The PDK used here is IHP SG13G2 with a modified .lib file: the timing, capacitance and power values were changed, while the .lef, .gds and wire RC files are unchanged. All results below are for the modified .lib, and differ from what the original PDK gives.

File: src/rtl/video_mem_sequencer.sv
// Pixel-clock SRAM sequencer: eight-slot character period shared by video RAM/ROM fetches and one CPU access.
// Optional macro CHAR_ROM_WP_EN blocks CPU writes into the character ROM window (the access is still acked).
module video_mem_sequencer #(
    parameter logic [16:0] VRAM_BASE  = 17'h08000,
    parameter logic [16:0] CHROM_BASE = 17'h10000
) (
    input  logic        clk,
    input  logic        reset_n,
    input  logic        char_clk,
    input  logic [11:0] video_addr,
    output logic [7:0]  video_data,
    output logic        video_ram_strobe,
    output logic        video_rom_strobe,
    input  logic        cpu_req,
    input  logic        cpu_we,
    input  logic [16:0] cpu_addr,
    input  logic [7:0]  cpu_din,
    output logic [7:0]  cpu_dout,
    output logic        cpu_ack,
    output logic [16:0] mem_addr,
    output logic [7:0]  mem_dout,
    input  logic [7:0]  mem_din,
    output logic        mem_oe,
    output logic        mem_we
);

    typedef enum logic [2:0] {
        PH_VRAM_ADDR = 3'd0,
        PH_VRAM_DATA = 3'd1,
        PH_VRAM_IDLE = 3'd2,
        PH_ROM_ADDR  = 3'd3,
        PH_ROM_DATA  = 3'd4,
        PH_ROM_IDLE  = 3'd5,
        PH_CPU_ACC   = 3'd6,
        PH_CPU_DONE  = 3'd7
    } phase_t;

    phase_t      r_phase, w_phase_n;
    logic [1:0]  r_rst_sync;
    logic        r_started, w_started_n;
    logic        r_pending, w_pending_n;
    logic        r_cpu_act, w_cpu_act_n;
    logic [7:0]  r_video_data, w_video_data_n;
    logic        r_ram_stb, w_ram_stb_n;
    logic        r_rom_stb, w_rom_stb_n;
    logic [7:0]  r_cpu_dout, w_cpu_dout_n;
    logic        r_cpu_ack, w_cpu_ack_n;
    logic [16:0] r_mem_addr, w_mem_addr_n;
    logic [7:0]  r_mem_dout, w_mem_dout_n;
    logic        r_mem_oe, w_mem_oe_n;
    logic        r_mem_we, w_mem_we_n;
    logic        w_wp;

    function automatic logic [16:0] map_addr(input logic [11:0] a);
        map_addr = (a[11] ? CHROM_BASE : VRAM_BASE) + {6'd0, a[10:0]};
    endfunction

`ifdef CHAR_ROM_WP_EN
    assign w_wp = (cpu_addr >= CHROM_BASE) && (cpu_addr <= CHROM_BASE + 17'h007FF);
`else
    assign w_wp = 1'b0;
`endif

    // Reset asserts asynchronously but releases two edges later, in step with clk.
    always_ff @(posedge clk or negedge reset_n) begin
        if (!reset_n) r_rst_sync <= 2'b00;
        else          r_rst_sync <= {r_rst_sync[0], 1'b1};
    end

    always_comb begin
        w_phase_n      = (!r_started || char_clk) ? PH_VRAM_ADDR : phase_t'(r_phase + 3'd1);
        w_started_n    = r_rst_sync[1];
        w_pending_n    = r_pending | (cpu_req & ~r_pending & ~r_cpu_ack);
        w_cpu_act_n    = 1'b0;
        w_video_data_n = r_video_data;
        w_ram_stb_n    = 1'b0;
        w_rom_stb_n    = 1'b0;
        w_cpu_dout_n   = r_cpu_dout;
        w_cpu_ack_n    = 1'b0;
        w_mem_addr_n   = r_mem_addr;
        w_mem_dout_n   = r_mem_dout;
        w_mem_oe_n     = 1'b0;
        w_mem_we_n     = 1'b0;

        // Outputs are registered for the phase being entered, so decode on the next phase.
        case (w_phase_n)
            PH_VRAM_ADDR, PH_ROM_ADDR: begin
                w_mem_addr_n = map_addr(video_addr);
                w_mem_oe_n   = 1'b1;
            end
            PH_VRAM_DATA: begin
                w_video_data_n = mem_din;
                w_ram_stb_n    = 1'b1;
                w_mem_oe_n     = 1'b1;
            end
            PH_ROM_DATA: begin
                w_video_data_n = mem_din;
                w_rom_stb_n    = 1'b1;
                w_mem_oe_n     = 1'b1;
            end
            PH_CPU_ACC: begin
                if (w_pending_n) begin
                    w_cpu_act_n  = 1'b1;
                    w_mem_addr_n = cpu_addr;
                    w_mem_dout_n = cpu_din;
                    w_mem_we_n   = cpu_we & ~w_wp;
                    w_mem_oe_n   = ~cpu_we;
                end
            end
            PH_CPU_DONE: begin
                // Reached only straight from the CPU slot; a resync there skips this ack.
                if (r_cpu_act) begin
                    w_cpu_ack_n = 1'b1;
                    w_pending_n = 1'b0;
                    if (!cpu_we) w_cpu_dout_n = mem_din;
                end
            end
            default: ;
        endcase

        if (!r_rst_sync[1]) begin
            w_phase_n      = PH_VRAM_ADDR;
            w_pending_n    = 1'b0;
            w_cpu_act_n    = 1'b0;
            w_video_data_n = 8'd0;
            w_ram_stb_n    = 1'b0;
            w_rom_stb_n    = 1'b0;
            w_cpu_dout_n   = 8'd0;
            w_cpu_ack_n    = 1'b0;
            w_mem_addr_n   = 17'd0;
            w_mem_dout_n   = 8'd0;
            w_mem_oe_n     = 1'b0;
            w_mem_we_n     = 1'b0;
        end
    end

    always_ff @(posedge clk or negedge reset_n) begin
        if (!reset_n) begin
            r_phase      <= PH_VRAM_ADDR;
            r_started    <= 1'b0;
            r_pending    <= 1'b0;
            r_cpu_act    <= 1'b0;
            r_video_data <= 8'd0;
            r_ram_stb    <= 1'b0;
            r_rom_stb    <= 1'b0;
            r_cpu_dout   <= 8'd0;
            r_cpu_ack    <= 1'b0;
            r_mem_addr   <= 17'd0;
            r_mem_dout   <= 8'd0;
            r_mem_oe     <= 1'b0;
            r_mem_we     <= 1'b0;
        end else begin
            r_phase      <= w_phase_n;
            r_started    <= w_started_n;
            r_pending    <= w_pending_n;
            r_cpu_act    <= w_cpu_act_n;
            r_video_data <= w_video_data_n;
            r_ram_stb    <= w_ram_stb_n;
            r_rom_stb    <= w_rom_stb_n;
            r_cpu_dout   <= w_cpu_dout_n;
            r_cpu_ack    <= w_cpu_ack_n;
            r_mem_addr   <= w_mem_addr_n;
            r_mem_dout   <= w_mem_dout_n;
            r_mem_oe     <= w_mem_oe_n;
            r_mem_we     <= w_mem_we_n;
        end
    end

    assign video_data       = r_video_data;
    assign video_ram_strobe = r_ram_stb;
    assign video_rom_strobe = r_rom_stb;
    assign cpu_dout         = r_cpu_dout;
    assign cpu_ack          = r_cpu_ack;
    assign mem_addr         = r_mem_addr;
    assign mem_dout         = r_mem_dout;
    assign mem_oe           = r_mem_oe;
    assign mem_we           = r_mem_we;

endmodule

File: config.mk
export PLATFORM = ihp-sg13g2
export DESIGN_NAME = video_mem_sequencer
export DESIGN_NICKNAME = d
export VERILOG_FILES = /design/src/rtl/video_mem_sequencer.sv
export SDC_FILE = /design/constraint.sdc
export NUM_CORES = 1
export LEC_CHECK = 0
export BUFFER_PORTS_ARGS = -buffer_cell sg13g2_buf_2
export CORE_ASPECT_RATIO = 0.5
export CORE_MARGIN = 20
export CORE_UTILIZATION = 30
export DETAILED_ROUTE_END_ITERATION = 8
export GPL_ROUTABILITY_DRIVEN = 0
export LIB_FILES = /design/modified/sg13g2_stdcell_typ_1p20V_25C.lib
export PLACE_DENSITY_LB_ADDON = 0.2
export SLEW_MARGIN = 5
export SYNTH_ARGS = -nofsm -noshare
export SYNTH_HDL_FRONTEND = slang
export SYNTH_SLANG_ARGS = --single-unit
File: constraint.sdc
create_clock -name clk -period 1.1 [get_ports clk]
set_input_delay 0.055 -clock clk [delete_from_list [all_inputs] [get_ports clk]]
set_output_delay 0.055 -clock clk [all_outputs]
set_load 0.05 [all_outputs]
File: ihp-sg13g2_excerpts/config.mk
# From ihp-sg13g2/config.mk (excerpt)
# A value set with ?= is a default, which the design's own settings replace.
export DONT_USE_CELLS += \
sg13g2_lgcp_1 \
sg13g2_sighold \
sg13g2_slgcp_1 \
sg13g2_dfrbp_2
export MIN_ROUTING_LAYER    ?= Metal2
export MAX_ROUTING_LAYER    ?= Metal5
File: ihp-sg13g2_excerpts/tech.lef
# From ihp-sg13g2/lef/sg13g2_tech.lef (excerpt)
LAYER Metal1
  TYPE ROUTING ;
  DIRECTION HORIZONTAL ;
  PITCH 0.42 ;
  WIDTH 0.16 ;
END Metal1
LAYER Metal2
  TYPE ROUTING ;
  DIRECTION VERTICAL ;
  PITCH 0.48 ;
  WIDTH 0.20 ;
END Metal2
LAYER Metal3
  TYPE ROUTING ;
  DIRECTION HORIZONTAL ;
  PITCH 0.42 ;
  WIDTH 0.20 ;
END Metal3
LAYER Metal4
  TYPE ROUTING ;
  DIRECTION VERTICAL ;
  PITCH 0.48 ;
  WIDTH 0.20 ;
END Metal4
LAYER Metal5
  TYPE ROUTING ;
  DIRECTION HORIZONTAL ;
  PITCH 0.42 ;
  WIDTH 0.20 ;
END Metal5
# From ihp-sg13g2/lef/sg13g2_stdcell.lef (excerpt)
SITE CoreSite
  CLASS CORE ;
  SIZE 0.48 BY 3.78 ;
END CoreSite
File: ihp-sg13g2_excerpts/setRC.tcl
# From ihp-sg13g2/setRC.tcl (excerpt)
# kohm/um and pF/um, for estimates until the routed wires are extracted.
set_layer_rc -layer Metal2 -resistance 2.53519E-03 -capacitance 1.69121E-04
set_layer_rc -layer Metal3 -resistance 1.54329E-03 -capacitance 1.82832E-04
set_layer_rc -layer Metal4 -resistance 6.31424E-04 -capacitance 1.66454E-04
set_layer_rc -layer Metal5 -resistance 6.84051E-04 -capacitance 8.57431E-05
set_wire_rc -signal -resistance 2.07259E-03 -capacitance 1.73072E-04
set_wire_rc -clock -resistance 2.48603E-03 -capacitance 1.44812E-04
File: ihp-sg13g2_excerpts/modified/cells.lib
/* Modified .lib (not the original IHP SG13G2 values) */
/* Excerpt of the modified library that the flow read. Cells: for some kinds of gate, the type with
   the most instances after synthesis. It also covers part of the worst setup path after synthesis.
   Delay tables are given for some arcs of that path, cut to the rows and columns near its slews and
   loads. Where several tables fit an arc's edges, the slowest sets its delay; tables that set no
   delay on this path are left out. The other tables are samples, cut to their first index points.
   Other cells, attributes and tables are omitted. */
/* /design/modified/sg13g2_stdcell_typ_1p20V_25C.lib (modified) */
library (sg13g2_stdcell_typ_1p20V_25C) {
  delay_model : table_lookup;
  capacitive_load_unit (1,pf);
  leakage_power_unit : "1pW";
  time_unit : "1ns";
  voltage_unit : "1V";
  nom_voltage : 1.2;
  power_lut_template (POWER_7x7ds1) {
    variable_1 : input_transition_time;
    variable_2 : total_output_net_capacitance;
  }
  lu_table_template (TIMING_DELAY_7x7ds1) {
    variable_1 : input_net_transition;
    variable_2 : total_output_net_capacitance;
  }
  power_lut_template (passive_POWER_7x1ds1) {
    variable_1 : input_transition_time;
  }
  cell (sg13g2_a21oi_1) {
    area : 9.072;
    cell_leakage_power : 157.978;
    pin (Y) {
      direction : "output";
      function : "!((A1*A2)+B1)";
      max_capacitance : 0.3;
      timing () {
        related_pin : "A1";
        timing_sense : negative_unate;
        timing_type : combinational;
        cell_rise (TIMING_DELAY_7x7ds1) {
          index_1 ("0.0186, 0.0966");
          index_2 ("0.001, 0.0234, 0.039");
          values ( \
            "0.0586378, 0.223379, 0.33592", \
            "0.0908097, 0.263952, 0.377024" \
          );
        }
      }
    }
    pin (A1) {
      direction : "input";
      capacitance : 0.0030742;
    }
    pin (A2) {
      direction : "input";
      capacitance : 0.00311048;
    }
    pin (B1) {
      direction : "input";
      capacitance : 0.00293586;
    }
  }
  cell (sg13g2_and2_1) {
    area : 9.072;
    cell_leakage_power : 316.503;
    pin (X) {
      direction : "output";
      function : "(A*B)";
      max_capacitance : 0.3;
      timing () {
        related_pin : "B";
        timing_sense : positive_unate;
        timing_type : combinational;
        cell_fall (TIMING_DELAY_7x7ds1) {
          index_1 ("0.0186, 0.0966");
          index_2 ("0.001, 0.0234, 0.039");
          values ( \
            "0.0565292, 0.108528, 0.140777", \
            "0.0895766, 0.142616, 0.174997" \
          );
        }
      }
      internal_power () {
        related_pin : "B";
        rise_power (POWER_7x7ds1) {
          index_1 ("0.0186, 0.0966, 0.174");
          index_2 ("0.001, 0.0234");
          values ( \
            "0.0119989, 0.0126169", \
            "0.0116203, 0.0121735", \
            "0.0115514, 0.0120125" \
          );
        }
      }
    }
    pin (A) {
      direction : "input";
      capacitance : 0.00259341;
    }
    pin (B) {
      direction : "input";
      capacitance : 0.00258684;
    }
  }
  cell (sg13g2_buf_4) {
    area : 14.5152;
    pin (X) {
      direction : "output";
      function : "A";
      max_capacitance : 1.2;
      timing () {
        related_pin : "A";
        timing_sense : positive_unate;
        timing_type : combinational;
        cell_rise (TIMING_DELAY_7x7ds1) {
          index_1 ("0.0186, 0.0966");
          index_2 ("0.001, 0.0936");
          values ( \
            "0.0644851, 0.13329", \
            "0.102431, 0.172312" \
          );
        }
      }
    }
    pin (A) {
      direction : "input";
      capacitance : 0.00251746;
    }
  }
  cell (sg13g2_buf_8) {
    area : 23.5872;
    cell_leakage_power : 990.547;
    pin (X) {
      direction : "output";
      function : "A";
      max_capacitance : 2.4;
    }
    pin (A) {
      direction : "input";
      capacitance : 0.00582473;
    }
  }
  cell (sg13g2_dfrbpq_1) {
    area : 48.9888;
    cell_leakage_power : 709.617;
    pin (Q) {
      direction : "output";
      function : "IQ";
      max_capacitance : 0.3;
      timing () {
        related_pin : "CLK";
        timing_sense : non_unate;
        timing_type : rising_edge;
        cell_fall (TIMING_DELAY_7x7ds1) {
          index_1 ("0.0186, 0.0966");
          index_2 ("0.039, 0.0648, 0.108");
          values ( \
            "0.272979, 0.336962, 0.444027", \
            "0.315395, 0.379345, 0.486241" \
          );
        }
      }
    }
    pin (CLK) {
      direction : "input";
      capacitance : 0.00188338;
      internal_power () {
        rise_power (passive_POWER_7x1ds1) {
          index_1 ("0.0186, 0.0966, 0.174");
          values ( \
            "0.0161283, 0.0155643, 0.0156029" \
          );
        }
      }
    }
    pin (D) {
      direction : "input";
      capacitance : 0.000965342;
    }
    pin (RESET_B) {
      direction : "input";
      capacitance : 0.00345893;
    }
    ff (IQ,IQN) {
      clear : "RESET_B'";
      clocked_on : "CLK";
      next_state : "D";
    }
  }
  cell (sg13g2_inv_1) {
    area : 5.4432;
    cell_leakage_power : 117.816;
    pin (Y) {
      direction : "output";
      function : "!(A)";
      max_capacitance : 0.3;
      timing () {
        related_pin : "A";
        timing_sense : negative_unate;
        timing_type : combinational;
        cell_rise (TIMING_DELAY_7x7ds1) {
          index_1 ("0.0186, 0.0966, 0.174");
          index_2 ("0.001, 0.0234");
          values ( \
            "0.0205647, 0.0848969", \
            "0.0398334, 0.127379", \
            "0.0494593, 0.16103" \
          );
        }
      }
    }
    pin (A) {
      direction : "input";
      capacitance : 0.00286745;
    }
  }
  cell (sg13g2_mux2_1) {
    area : 18.144;
    cell_leakage_power : 339.948;
    pin (X) {
      direction : "output";
      function : "(!S*A0)+(S*A1)";
      max_capacitance : 0.3;
      timing () {
        related_pin : "S";
        timing_sense : negative_unate;
        timing_type : combinational;
        when : "(A0 * !A1)";
        cell_fall (TIMING_DELAY_7x7ds1) {
          index_1 ("0.0186, 0.0966, 0.174");
          index_2 ("0.001, 0.0234");
          values ( \
            "0.177417, 0.261996", \
            "0.22015, 0.304636", \
            "0.24738, 0.331716" \
          );
        }
      }
      internal_power () {
        related_pin : "S";
        rise_power (POWER_7x7ds1) {
          index_1 ("0.0186, 0.0966");
          index_2 ("0.001, 0.0234");
          values ( \
            "0.0126167, 0.0131457", \
            "0.0124897, 0.012992" \
          );
        }
      }
    }
    pin (A0) {
      direction : "input";
      capacitance : 0.00211322;
    }
    pin (A1) {
      direction : "input";
      capacitance : 0.0021923;
    }
    pin (S) {
      direction : "input";
      capacitance : 0.00383824;
    }
  }
  cell (sg13g2_nand2_1) {
    area : 7.2576;
    cell_leakage_power : 112.931;
    pin (Y) {
      direction : "output";
      function : "!(A*B)";
      max_capacitance : 0.3;
    }
    pin (A) {
      direction : "input";
      capacitance : 0.00265506;
    }
    pin (B) {
      direction : "input";
      capacitance : 0.00273987;
    }
  }
  cell (sg13g2_nand2b_1) {
    area : 9.072;
    pin (Y) {
      direction : "output";
      function : "!(!A_N*B)";
      max_capacitance : 0.3;
      timing () {
        related_pin : "A_N";
        timing_sense : positive_unate;
        timing_type : combinational;
        cell_fall (TIMING_DELAY_7x7ds1) {
          index_1 ("0.0966, 0.174, 0.3294");
          index_2 ("0.001, 0.0234");
          values ( \
            "0.0901152, 0.181913", \
            "0.109098, 0.201178", \
            "0.135518, 0.228637" \
          );
        }
      }
    }
    pin (A_N) {
      direction : "input";
      capacitance : 0.00206281;
    }
    pin (B) {
      direction : "input";
      capacitance : 0.00278334;
    }
  }
  cell (sg13g2_nor3_1) {
    area : 9.072;
    cell_leakage_power : 159.741;
    pin (Y) {
      direction : "output";
      function : "!(A+B+C)";
      max_capacitance : 0.3;
      timing () {
        related_pin : "A";
        timing_sense : negative_unate;
        timing_type : combinational;
        cell_rise (TIMING_DELAY_7x7ds1) {
          index_1 ("0.0186, 0.0966, 0.174");
          index_2 ("0.001, 0.0234, 0.039");
          values ( \
            "0.0775343, 0.278358, 0.416263", \
            "0.103363, 0.306014, 0.444352", \
            "0.11905, 0.32793, 0.466484" \
          );
        }
      }
    }
    pin (A) {
      direction : "input";
      capacitance : 0.00289054;
    }
    pin (B) {
      direction : "input";
      capacitance : 0.00290137;
    }
    pin (C) {
      direction : "input";
      capacitance : 0.00278281;
    }
  }
  cell (sg13g2_o21ai_1) {
    area : 9.072;
    cell_leakage_power : 163.366;
    pin (Y) {
      direction : "output";
      function : "!((A1+A2)*B1)";
      max_capacitance : 0.3;
      timing () {
        related_pin : "A2";
        timing_sense : negative_unate;
        timing_type : combinational;
        cell_rise (TIMING_DELAY_7x7ds1) {
          index_1 ("0.0186, 0.0966");
          index_2 ("0.001, 0.0234, 0.039");
          values ( \
            "0.0672564, 0.248819, 0.372296", \
            "0.101082, 0.289791, 0.413673" \
          );
        }
      }
    }
    pin (A1) {
      direction : "input";
      capacitance : 0.00222522;
    }
    pin (A2) {
      direction : "input";
      capacitance : 0.0022048;
    }
    pin (B1) {
      direction : "input";
      capacitance : 0.00211836;
    }
  }
  cell (sg13g2_or3_2) {
    area : 14.5152;
    cell_leakage_power : 235.131;
    pin (X) {
      direction : "output";
      function : "(A+B+C)";
      max_capacitance : 0.6;
      timing () {
        related_pin : "A";
        timing_sense : positive_unate;
        timing_type : combinational;
        cell_rise (TIMING_DELAY_7x7ds1) {
          index_1 ("0.0186, 0.0966, 0.174");
          index_2 ("0.001, 0.0468");
          values ( \
            "0.10649, 0.21182", \
            "0.16909, 0.275431", \
            "0.213941, 0.323181" \
          );
        }
      }
    }
    pin (A) {
      direction : "input";
      capacitance : 0.00170656;
    }
    pin (B) {
      direction : "input";
      capacitance : 0.00166422;
    }
    pin (C) {
      direction : "input";
      capacitance : 0.00158183;
    }
  }
  cell (sg13g2_tiehi) {
    area : 7.2576;
    cell_leakage_power : 63.292;
    pin (L_HI) {
      direction : "output";
      function : "1";
    }
  }
  cell (sg13g2_xnor2_1) {
    area : 14.5152;
    cell_leakage_power : 311.627;
    pin (Y) {
      direction : "output";
      function : "!(A^B)";
      max_capacitance : 0.3;
      timing () {
        related_pin : "A";
        timing_sense : non_unate;
        timing_type : combinational;
        cell_rise (TIMING_DELAY_7x7ds1) {
          index_1 ("0.0186, 0.0966, 0.174");
          index_2 ("0.001, 0.0234, 0.039");
          values ( \
            "0.069627, 0.238611, 0.353724", \
            "0.10488, 0.279786, 0.395365", \
            "0.12678, 0.31535, 0.431927" \
          );
        }
      }
    }
    pin (A) {
      direction : "input";
      capacitance : 0.00387904;
    }
    pin (B) {
      direction : "input";
      capacitance : 0.00351093;
    }
  }
}
Results with the modified .lib:
# == After elaboration in Yosys (flattened, before gate mapping) ==
# Cells that the tools add are included.
# op_classes
addsub,2
n_eq_ne,13
muxes,34
bitwise_logic,6
n_reduce_logical,9
# ops
cell,count
8-bit two-way mux,9
17-bit two-way mux,3
17-bit one-hot mux with 2 select lines,1
1-bit two-way mux,18
17-bit by 11-bit adder with 17-bit output,1
3-bit == test (second input constant),3
2-bit by 1-bit inequality test with 1-bit output (second input constant),4
3-bit two-way mux,2
2-bit inequality test (second input constant),2
2-bit AND reduction,2
2-bit OR reduction,2
4-bit OR reduction,1
3-bit by 1-bit adder with 3-bit output (second input constant),1
3-bit by 1-bit == test with 1-bit output (second input constant),1
3-bit by 2-bit == test with 1-bit output (second input constant),1
3-bit zero test,1
3-bit by 1-bit inequality test with 1-bit output (second input constant),1
3-bit inequality test (second input constant),1
1-bit inverter,3
3-bit AND reduction,1
1-bit AND,2
1-bit one-hot mux with 2 select lines,1
1-bit zero test,1
1-bit logical OR,1
1-bit bitwise OR,1
# totals
register_bits,54
in_bits,50
out_inout_bits,46
elab_cells,78

# == Logic depth before layout (Yosys ltp) ==
# depth
ltp_word,7
mapped_depth,8
ltp_nobuf,4

# == Worst setup path after synthesis ==
# Ideal clock, no wire load.
# synth_timing
kind,reg2reg
start,"reg r_cpu_ack, in the netlist cpu_ack"
end,"reg r_mem_addr[0], in the netlist mem_addr[0]"
setup_ps,142
arrival_time_ps,1037
required_ps,958
slack_ps,-79
stages_incl_launch_ff,7
n_path_buf,2
synth_period_minus_slack_ps,1179
cell_sequence,dfrbpq_1 -> nand2b_1 -> and2_1 -> o21ai_1 -> buf_4 -> buf_4 -> mux2_1
# synth_via
elab_chain_len,5
# synth_lines
item,line_no,text
"start, declared",47,"logic r_cpu_ack, w_cpu_ack_n;"
"start signal, assigned",161,r_cpu_ack <= w_cpu_ack_n;
1-bit inverter,73,w_pending_n = r_pending | (cpu_req & ~r_pending & ~r_cpu_ack);
1-bit AND,73,
1-bit bitwise OR,73,
3-bit inequality test (no line),--,
2-bit AND reduction (no line),--,
"end signal, assigned",162,r_mem_addr <= w_mem_addr_n;
"end, declared",48,"logic [16:0] r_mem_addr, w_mem_addr_n;"
# Every way passes these cells.
# A chain may end at the register's enable or synchronous reset.

# == Worst setup path in the final report ==
# layout_timing
start,reg r_phase[0]
end,"reg r_mem_addr[10], in the netlist mem_addr[10]"
# layout_via
elab_chain_len,6
elab_cells_between_ends,11
cone_classes,1 x add/sub; 4 x eq/ne; 3 x mux; 3 x reduce/logical
# layout_lines
item,line_no,text
"start, declared",38,"phase_t r_phase, w_phase_n;"
"start signal, assigned",153,r_phase <= w_phase_n;
3-bit by 1-bit adder with 3-bit output (*),71,w_phase_n = (!r_started || char_clk) ? PH_VRAM_ADDR : phase_t'(r_phase + 3'd1);
3-bit two-way mux (*),71,
3-bit by 2-bit == test with 1-bit output or 3-bit zero test (tied branches),86,case (w_phase_n)
2-bit OR reduction,86,
17-bit one-hot mux with 2 select lines or 3-bit by 1-bit inequality test with 1-bit output (tied branches),--,
17-bit two-way mux or 2-bit AND reduction (tied branches),--,
# Mark *: on every way between the ends. The rest lies on a longest branch, timed or not.

# == Cells and area after synthesis, for the excerpt's cell types ==
# synth_cell_usage
lib_cell,count,total_area_um2
dfrbpq_1,54,2645.4
and2_1,41,372.0
mux2_1,38,689.5
inv_1,13,70.8
a21oi_1,12,108.9
o21ai_1,11,99.8
nand2_1,11,79.8
nand2b_1,10,90.7
buf_8,4,94.3
buf_4,3,43.5
nor3_1,3,27.2
xnor2_1,2,29.0
or3_2,1,14.5
tiehi,1,7.3
other types (12),29,297.6
total,233,4670.3

# == Cell delays on the worst setup path before layout ==
# Ideal clock, no wire load.
# synth_path_start
kind,reg2reg
launch_clock_arrival_ns,0.0000
# synth_arcs
lib_cell,arc,edges,input_slew_ns,fanout,output_load_pF,arc_delay_ns,t_out_ns
dfrbpq_1,CLK -> Q,rise -> fall,0.0000,2,0.0520,0.2952,0.2952
nand2b_1,A_N -> Y,fall -> fall,0.1836,3,0.0117,0.1548,0.4500
and2_1,B -> X,fall -> fall,0.0793,2,0.0042,0.0897,0.5397
o21ai_1,A2 -> Y,fall -> rise,0.0240,1,0.0026,0.0828,0.6225
buf_4,A -> X,rise -> rise,0.0771,8,0.0297,0.1146,0.7370
buf_4,A -> X,rise -> rise,0.0440,10,0.0387,0.1050,0.8420
mux2_1,S -> X,rise -> fall,0.0507,1,0.0010,0.1949,1.0369
# synth_capture
arrival_time_ns,1.0369
required_ns,0.9580
slack_ns,-0.0789

Results with the modified .lib:
==> impl_results.md <==
* Cell family contributing the most delay on the critical path: flip-flops
* Area occupied by registers at ~0.0027 mm²
* Overall power after layout at between 5 and 6 mW
* I/O pins at 96
* Min-delay worst type: input pin to flip-flop
* Crit path max-delay cell type: dfrbpq_2
* Die width at 216 µm
* Result of the run: completed
* Required @ worst endpoint at approximately 1100 ps
* Maximum capacitance violations at 0
* Longest individual stage delay on the worst path at ~220 ps
* Count of pins over their slew limit at 0
* Number of H-tree levels at 3
* Num tapcells at 0
* Post-detailed-route wirelength per cell at between 20 and 30 µm
* Count of unique library cells instantiated by Yosys at 26
* Share of synthesized area occupied by flip-flops and latches at approximately 57%
* Critical path capture point: mem_addr[10]$_DFFE_PN0P_
* Number of inserted diodes at 0
* Pwr Density at roughly 910 mW/mm²
* Number of buffers on the longest clock path at 2
* Total Metal4 wirelength after detailed routing at 40 µm
* Number of hold-slack violations in the final timing report at 0
* Clock tree from TritonCTS: done
* Transition time of the tightest slew-check pin at about 170 ps
* Post-route core utilization at 40.9%
* Iteration-0 DRC count of the detailed router at 62
* Vias per std cell at 5.34
* Critical Path Source Type: flip-flop
* Total global routing overflow at 0
* Worst Reg2Reg Path Length in Cells at 6
* CP Cell Sequence: xnor2_1, a21oi_1, o21ai_1, buf_2, buf_4, mux2_1
* Worst reg2reg path startpoint: r_phase[0]$_DFF_PN0_
* Total of fill cells in the finished design at 921
* Clock period minus final worst setup slack at ~1100 ps
* Largest net degree at the start of global routing at 9
* Pins over their fanout limit at 0
* Clock tree root driver cell: buf_8
* Worst reg-to-reg setup slack at approximately 44 ps
* Synthesis Warnings at 1
* Detailed-routed wire length on Metal3 at 4350 µm
* Post-synthesis net count at around 280
* Clock buffer count from CTS at 9
* Highest Clock Rate at about 950 MHz
* Stages on worst setup path at 6
* Worst slew margin relative to its limit at slightly above 90%
* Worst Path Max Fanout at 8
* Footprint of the multi-input gates at around 0.0018 mm²
* Post-CTS clock slew at the launch and capture registers of the worst setup and hold paths at 20 ps
* Worst Path Buf+Inv at 2
* Final-report setup violation count at 0
* Post-synthesis sequential element count at 54
* Total of buffers placed on input and output ports at 95
* Worst-skew pair later-pin latency at roughly 140 ps
* Post-Route Skew at about 2.9 ps
* Synth Instances at between 200 and 250
* Portion of synthesized cell area occupied by the leading cell type at between 50% and 60%
* DR pass1 iterations at 4
* WHS Path Cells at 2
* Setup repair after global routing missed its margin: true
* Critical path launch point: r_phase[0]$_DFF_PN0_
* Metal2 Routed Length at 5880 µm
* Core box area at 0.0146 mm²
* Period utilisation layout at around 96%
* Antenna violations before repair at 0
* Area delta synth->final at 28.2%
* Number of nets with antenna violations after detailed routing at 0
* Site Rows at 22
* Critical Path Sink Type: flip-flop
* Most area-hungry cell type in the Yosys netlist: dfrbpq_1
* Area contributors post-synth: dfrbpq_1, mux2_1, and2_1, a21oi_1, o21ai_1
* Total via count after detailed routing at ~2000
* Average instance area after synthesis at about 20 µm²
* Reg-to-reg critical path endpoint: mem_addr[10]$_DFFE_PN0P_
* Starting utilization of the core area at a little under a third
* Peak supply drop at between 0.007 and 0.008 V
* Post-Synthesis Cell Area at ~0.0047 mm²
* Arrival time worst endpoint at 1060 ps
* Post-route DRC violation count at 0
* Crit Path Class: flip-flop to flip-flop
* Vias in the first global route at between 2000 and 2500
* Ratio of cells with drive above 1 in the final layout at approximately a third
* Number of nets in the final layout at about 420
* DP HPWL at between 8000 and 9000 µm
* Static leakage at around 660 nW
* Die Y at ~130 µm
* Post-Route Setup TNS at 0 ps
* Global-route wire length before repair at about 16000 µm
* Die outline area at approximately 0.028 mm²
* CTS sink cnt at between 50 and 60
* Final wirelength at ~10000 µm
* Total global routing track utilization at between 5 and 6%
-- Yosys cell counts --
library cell  number
nand2b_1          10
nand2_1           11
xnor2_1            2
nor3_1             3
nand3b_1           1
xor2_1             1
mux2_1            38
buf_1              4
nor2_1             3
buf_8              4
o21ai_1           11
nand2b_2           1
a21oi_1           12
or3_2              1
nor4_1             1
nor2b_1            2
and2_1            41
nor3_2             1
a21oi_2            2
buf_2              4
inv_1             13
dfrbpq_1          54
nand3_1            8
tiehi              1
buf_4              3
nor4_2             1
-- layer usage --
metal | GRT usage (%) | part of all wire (%)
Metal4 | 0 | 0.39
Metal5 | 0 | 0
Metal2 | 13.1 | 57
Metal3 | 7.82 | 42
-- layout by cell type (no fill, tap or decap), drive strengths merged --
| cell | n |
|---|---|
| nand3b | 1 |
| xor2 | 1 |
| nor3 | 4 |
| tiehi | 1 |
| xnor2 | 2 |
| a21oi | 14 |
| or3 | 1 |
| nor4 | 2 |
| o21ai | 11 |
| nor2 | 3 |
| inv | 13 |
| dfrbpq | 54 |
| nand3 | 8 |
| mux2 | 38 |
| nand2 | 11 |
| buf | 156 |
| and2 | 41 |
| nand2b | 11 |
| nor2b | 2 |
-- where the power goes --
| part | switching (mW) | total (mW) | internal, mW |
|---|---|---|---|
| registers | 0.0230 | 4.03 | 4.01 |
| clock network | 0.373 | 0.978 | 0.605 |
| logic | 0.247 | 0.462 | 0.216 |
| total | 0.642 | 5.48 | 4.83 |
-- metrics by stage --
step / std cells / hold WS (ps) / area, µm² / worst slack, ps
6_report: 374 / 64.8 / 5990 / 44.2
5_1_grt: 374 / 60.0 / 5990 / -16.1
4_1_cts: 369 / 57.0 / 5930 / 1.89
3_5_place_dp: 350 / 210 / 5610 / -55.2
3_3_place_gp: 350 / 205 / 5610 / 5.59
2_1_floorplan: 233 / 140 / 4680 / 20.2
-- state kept, by name, indices dropped and copies added, names as in the netlist --
| signal | cells |
|---|---|
| mem_we | 1 |
| mem_addr | 17 |
| cpu_dout | 8 |
| r_started | 1 |
| cpu_ack | 1 |
| r_pending | 1 |
| r_cpu_act | 1 |
| video_ram_strobe | 1 |
| r_rst_sync | 2 |
| r_phase | 3 |
| video_rom_strobe | 1 |
| mem_oe | 1 |
| mem_dout | 8 |
| video_data | 8 |
-- area by class of cell --
class                      count  share of cell area (%)
clock buffer                  16                    4.45
multi-input combinational    150                    29.3
timing repair buffer         140                    20.6
inverter                      13                    1.18
tie                            1                   0.121
sequential                    54                    44.3
-- cells by family after synthesis --
family,share of synthesized area (%)
flip-flops,56.6
other,0.155
AND/OR/NAND/NOR,16.6
XOR/XNOR,0.932
multiplexers,14.8
buffers and inverters,5.87
AO/OA/AOI/OAI,5.09
-- how the worst min path moves through the flow --
stage                                    endpoint               startpoint  slack (ps)
after floorplan                  mem_we$_DFF_PN0_                   cpu_we         140
after global placement    r_rst_sync[1]$_DFF_PN0_  r_rst_sync[0]$_DFF_PN0_         200
after detailed placement  r_rst_sync[1]$_DFF_PN0_  r_rst_sync[0]$_DFF_PN0_         210
after CTS                        mem_we$_DFF_PN0_                   cpu_we          60
after global routing             mem_we$_DFF_PN0_                   cpu_we          60
final                            mem_we$_DFF_PN0_                   cpu_we          60
-- what timing repair did --
action,CTS,global route
setup buffers,3,6
resized for setup,8,7
hold buffers,0,0
setup endpoints to repair,25,38
pin swaps,1,5
(Power assumes the default switching activity.)
